===== src/rtl/regfile_pkg.sv =====
// Shared constants and reset-value helper for the multi-port integer register file.
// The optional pending-destination scoreboard is enabled with REGFILE_SCOREBOARD_EN.
package regfile_pkg;

    localparam int XLEN    = 32;
    localparam int NREG_RV = 32;
    localparam int REG_AW  = 5;
    localparam int INIT_W  = 64;

    // Bring-up pattern: register i resets to i+1 so every read is distinguishable.
    function automatic logic [INIT_W-1:0] init_val(input int unsigned idx,
                                                   input int unsigned init_idx);
        if (init_idx != 0) begin
            return 64'(idx) + 64'd1;
        end
        return '0;
    endfunction

endpackage


===== src/rtl/regfile_read_port.sv =====
// One registered read port: zero/bypass priority mux feeding an rd_en-gated output register.
// With REGFILE_SCOREBOARD_EN the port also registers the pending flag of its address.
module regfile_read_port
    import regfile_pkg::*;
#(
    parameter int DW      = XLEN,
    parameter int AW      = REG_AW,
    parameter int ZERO_R0 = 1
) (
    input  logic          clk,
    input  logic          rst,
    input  logic          rd_en,
    input  logic [AW-1:0] rd_addr,
    input  logic [DW-1:0] reg_val,
    input  logic          wr_en,
    input  logic [AW-1:0] wr_addr,
    input  logic [DW-1:0] wr_data,
`ifdef REGFILE_SCOREBOARD_EN
    input  logic          pend_bit,
    output logic          rd_busy,
`endif
    output logic [DW-1:0] rd_data
);

    logic [DW-1:0] rd_val;

    // Later assignments win: the hardwired zero overrides the write-first bypass.
    always_comb begin
        rd_val = reg_val;
        if (wr_en && (wr_addr == rd_addr)) begin
            rd_val = wr_data;
        end
        if ((ZERO_R0 != 0) && (rd_addr == '0)) begin
            rd_val = '0;
        end
    end

    // rd_en is a plain per-cycle enable: the output captures when it is 1 and holds otherwise.
    always_ff @(posedge clk or negedge rst) begin
        if (!rst) begin
            rd_data <= '0;
        end else if (rd_en) begin
            rd_data <= rd_val;
        end
    end

`ifdef REGFILE_SCOREBOARD_EN
    always_ff @(posedge clk or negedge rst) begin
        if (!rst) begin
            rd_busy <= 1'b0;
        end else if (rd_en) begin
            rd_busy <= pend_bit;
        end
    end
`endif

endmodule


===== src/rtl/regfile_mp.sv =====
// Parametrised integer register file: one write port, NUM_RD registered read ports.
// Define REGFILE_SCOREBOARD_EN to add claim_* inputs, pend tracking and per-port rd_busy.
module regfile_mp
    import regfile_pkg::*;
#(
    parameter int DW       = XLEN,
    parameter int NREG     = NREG_RV,
    parameter int NUM_RD   = 2,
    parameter int ZERO_R0  = 1,
    parameter int INIT_IDX = 0,
    localparam int AW      = $clog2(NREG)
) (
    input  logic                 clk,
    input  logic                 rst,
    input  logic                 wr_en,
    input  logic [AW-1:0]        wr_addr,
    input  logic [DW-1:0]        wr_data,
    input  logic [NUM_RD-1:0]    rd_en,
    input  logic [NUM_RD*AW-1:0] rd_addr,
`ifdef REGFILE_SCOREBOARD_EN
    input  logic                 claim_en,
    input  logic [AW-1:0]        claim_addr,
    output logic [NUM_RD-1:0]    rd_busy,
`endif
    output logic [NUM_RD*DW-1:0] rd_data
);

    logic [DW-1:0] regs [NREG];
    logic          wr_ok;

    assign wr_ok = wr_en && !((ZERO_R0 != 0) && (wr_addr == '0));

    always_ff @(posedge clk or negedge rst) begin
        if (!rst) begin
            for (int i = 0; i < NREG; i++) begin
                if ((i == 0) && (ZERO_R0 != 0)) begin
                    regs[i] <= '0;
                end else begin
                    regs[i] <= DW'(init_val(i, INIT_IDX));
                end
            end
        end else if (wr_ok) begin
            regs[wr_addr] <= wr_data;
        end
    end

`ifdef REGFILE_SCOREBOARD_EN
    logic [NREG-1:0] pend;
    logic [NREG-1:0] pend_next;

    // The claim is applied after the write-back clear so a same-cycle claim keeps the bit set.
    always_comb begin
        pend_next = pend;
        if (wr_en) begin
            pend_next[wr_addr] = 1'b0;
        end
        if (claim_en) begin
            pend_next[claim_addr] = 1'b1;
        end
        if (ZERO_R0 != 0) begin
            pend_next[0] = 1'b0;
        end
    end

    always_ff @(posedge clk or negedge rst) begin
        if (!rst) begin
            pend <= '0;
        end else begin
            pend <= pend_next;
        end
    end
`endif

    for (genvar p = 0; p < NUM_RD; p++) begin : g_rd
        logic [AW-1:0] addr_p;
        logic [DW-1:0] reg_val_p;

        assign addr_p    = rd_addr[p*AW +: AW];
        assign reg_val_p = regs[addr_p];

        regfile_read_port #(
            .DW      (DW),
            .AW      (AW),
            .ZERO_R0 (ZERO_R0)
        ) u_port (
            .clk      (clk),
            .rst      (rst),
            .rd_en    (rd_en[p]),
            .rd_addr  (addr_p),
            .reg_val  (reg_val_p),
            .wr_en    (wr_en),
            .wr_addr  (wr_addr),
            .wr_data  (wr_data),
`ifdef REGFILE_SCOREBOARD_EN
            .pend_bit (pend_next[addr_p]),
            .rd_busy  (rd_busy[p]),
`endif
            .rd_data  (rd_data[p*DW +: DW])
        );
    end

endmodule


===== config.mk =====
export PLATFORM = asap7
export DESIGN_NAME = regfile_mp
export DESIGN_NICKNAME = d
export VERILOG_FILES = /design/src/rtl/regfile_pkg.sv /design/src/rtl/regfile_read_port.sv /design/src/rtl/regfile_mp.sv
export SDC_FILE = /design/constraint.sdc
export NUM_CORES = 2
export LEC_CHECK = 0
export BUFFER_PORTS_ARGS = -buffer_cell BUFx4_ASAP7_75t_R
export CAP_MARGIN = 20
export CORE_MARGIN = 1
export CORE_UTILIZATION = 38
export CORNER = WC
export DETAILED_ROUTE_END_ITERATION = 10
export PLACE_DENSITY_LB_ADDON = 0.2
export SLEW_MARGIN = 10
export SYNTH_ARGS = -nofsm -noshare
export SYNTH_HDL_FRONTEND = slang
export SYNTH_SLANG_ARGS = --single-unit
export TNS_END_PERCENT = 30

===== constraint.sdc =====
# times in ps, capacitances in fF
create_clock -name clk -period 550 [get_ports clk]
set_clock_uncertainty 5 [all_clocks]
set_input_delay 165 -clock clk [delete_from_list [all_inputs] [get_ports clk]]
set_output_delay 165 -clock clk [all_outputs]
set_load 1 [all_outputs]

==> results.txt <==
status -> completed
area fraction of the dominant cell type after synthesis -> 0.417
Crit Path Category -> flop to output port
worst slack, placed -> -90.0 ps
Layout Area Growth over Synthesis -> 14.0%
PnR Total Power -> 6.38 mW
relative slew slack -> 0.313
DRC Markers -> 0
routability cong. -> 0.622
Startpoint Class -> flop
most frequent cells in the layout -> 1370 x AO21x1, 1085 x NOR2x1, 1056 x DFFASRHQNx1, 1056 x TIEHIx1, 685 x OA211x2
ys flop type -> DFFASRHQNx1
VDD IR max -> 2640 µV
first-pass GRT wire length -> 46400 µm
WL/cell -> 3.69 µm
post-route core utilization -> 0.436
core box area -> 2510 µm²
Yosys reg bits -> 1056
Initial Utilization -> 0.383
pwr dens -> 5840 nW/µm²
detailed-router iteration count before antenna repair -> 6
Die Y-Extent -> 52.2 µm
Ports -> 116
HP Class -> primary input to async pin
cell row count -> 185
Synth Warn # -> 1
# setup viols final -> 0
port bufs -> 115
antenna viol nets, final -> 0
Overflow after GRT -> 0
clock-pin slew on the worst setup and hold paths -> 21 ps
hold slack -> 29.0 ps
total track usage -> 0.144
share of layout cells above drive strength 1 -> 0.254
Async S/R FF share, synth -> 1.00
Max clock buf depth -> 3
Final Critical Period -> 548 ps
commonest non-fill, non-tap cell in the layout -> AO21x1
setup ws final -> 2.15 ps
Pins Over Slew Limit -> 0
CTS tree -> built
Leakage -> 10400 nW
Post CTS Setup Buffer Count -> 0
crit end category -> output port
RSZ-0062 raised after global routing -> no
CTS Hold Bufs -> 0
Routed WL -> 33800 µm
vias in the first global route -> 65100
die width -> 52.2 µm
CTS Buf Count -> 67
max-cap viol count -> 0
Critical Path AT -> 378 ps
final period utilization -> 0.996
Clk Latency, worst-skew pair -> 138 ps
synthesized area per cell -> 0.131 µm²
Peak Freq -> 1830 MHz
clock tree sinks -> 1056
synthesized area -> 959 µm²
DIE AREA -> 2730 µm²
DR vias -> 78800
Mapped Cells -> 7298
Critical Path RT -> 380 ps
final hold violations -> 0
worst-margin pin slew -> 220 ps
Via-to-Cell Ratio -> 8.60
ant diodes -> 0
pin count of the biggest net entering global routing -> 66
DR iter-0 viols -> 2346
post-synth top area cell -> DFFASRHQNx1
post-synthesis sequential area ratio -> 0.417
count of cell types in the netlist -> 41
Worst Path Max Fanout -> 2
root buf cell -> BUFx16f
Synth area leaders -> DFFASRHQNx1 42%, AO21x1 12%, NOR2x1 9.9%
Final #Nets -> 8605
Post-DP HPWL -> 23900 µm
Post-CTS Resized -> 7
H-Tree Depth -> 3
-- metrics by stage --
stage,area (µm²),setup TNS [ps],std cells
floorplan,1010,-189,8353
global placement,1060,-6368,9041
detailed placement,1060,-6617,9041
CTS,1090,0,9162
global route,1090,0,9162
finish,1090,0,9162
-- power by group --
group,total (mW),internal (mW),switching [mW]
clock network,1.83,1.13,0.697
logic,1.89,1.05,0.830
registers,2.66,2.21,0.450
-- path summary, 6_finish.rpt --
kind / from / endpoint / slack [ps] / cells past startpoint
worst max-delay path: g_rd[1].u_port.rd_data[22]$_DFFE_PN0P_ / rd_data[54] / 2 / 2
worst min-delay path: rst / regs[244]$_DFFE_PN0P_ / 29 / 1
worst max register to register: regs[776]$_DFFE_PN0P_ / g_rd[0].u_port.rd_data[8]$_DFFE_PN0P_ / 94 / 7
worst min register to register: g_rd[0].u_port.rd_data[18]$_DFFE_PN0P_ / g_rd[0].u_port.rd_data[18]$_DFFE_PN0P_ / 91 / 1
max in group asynchronous: rst / regs[981]$_DFFE_PN0P_ / 283 / 3
min in group clk: rd_en[0] / g_rd[0].u_port.rd_data[18]$_DFFE_PN0P_ / 83 / 2
-- registers in the layout, indices dropped and copies added, names as in the netlist --
name	flops
g_rd.u_port.rd_data	64
regs	992
-- worst max-delay path, cell delays in order (launching register included) --
cell	delay (ps)
DFFASRHQNx1	86
INVx1	79
BUFx4	75
-- kinds of logic (layout without fill, tap and decap cells) --
group	after synthesis	in the layout	synth area share
AO/OA/AOI/OAI	2509	2509	0.271
XOR/XNOR	9	9	0.00151
buffers and inverters	1306	1558	0.0879
flip-flops	1056	1056	0.417
other	1	1056	0.0000456
AND/OR/NAND/NOR	2417	2417	0.222
-- cell usage after synthesis (2+ instances only) --
cell type	count
AO21x1	1370
NOR2x1	1085
DFFASRHQNx1	1056
OA211x2	685
BUFx2	633
NAND2x1	611
INVx1	554
OR3x1	227
AND2x2	210
OA21x2	136
OR2x2	115
AO221x1	88
BUFx3	75
AND3x1	62
OR4x1	57
AOI211x1	54
AO32x1	47
AND4x1	35
OAI21x1	34
OAI22x1	34
AO22x1	25
AOI221x1	16
BUFx6f	15
BUFx12f	14
BUFx4f	10
AOI21x1	9
OR5x1	8
XNOR2x2	8
AND5x1	4
INVx2	4
AOI22x1	3
OA22x2	3
AO33x2	2
OA33x2	2
-- per-layer routing --
| layer | wire [µm] | GRT usage |
|---|---|---|
| M7 | 0 | 0 |
| M5 | 1090 | 0.0290 |
| M2 | 11700 | 0.335 |
| M3 | 16300 | 0.293 |
| M4 | 4680 | 0.0456 |
| M6 | 10 | 0 |
-- final cells by class --
type | count | area, µm²
tie cells | 1056 | 46.2
flip-flops and latches | 1056 | 400
clock inverters | 16 | 2.27
multi-input cells | 4935 | 474
inverters | 559 | 25.1
well taps | 557 | 16.2
repair buffers | 878 | 93.6
fillers | 12600 | 1410
clock buffers | 105 | 35.3
Power figures use the tool's default switching activity.
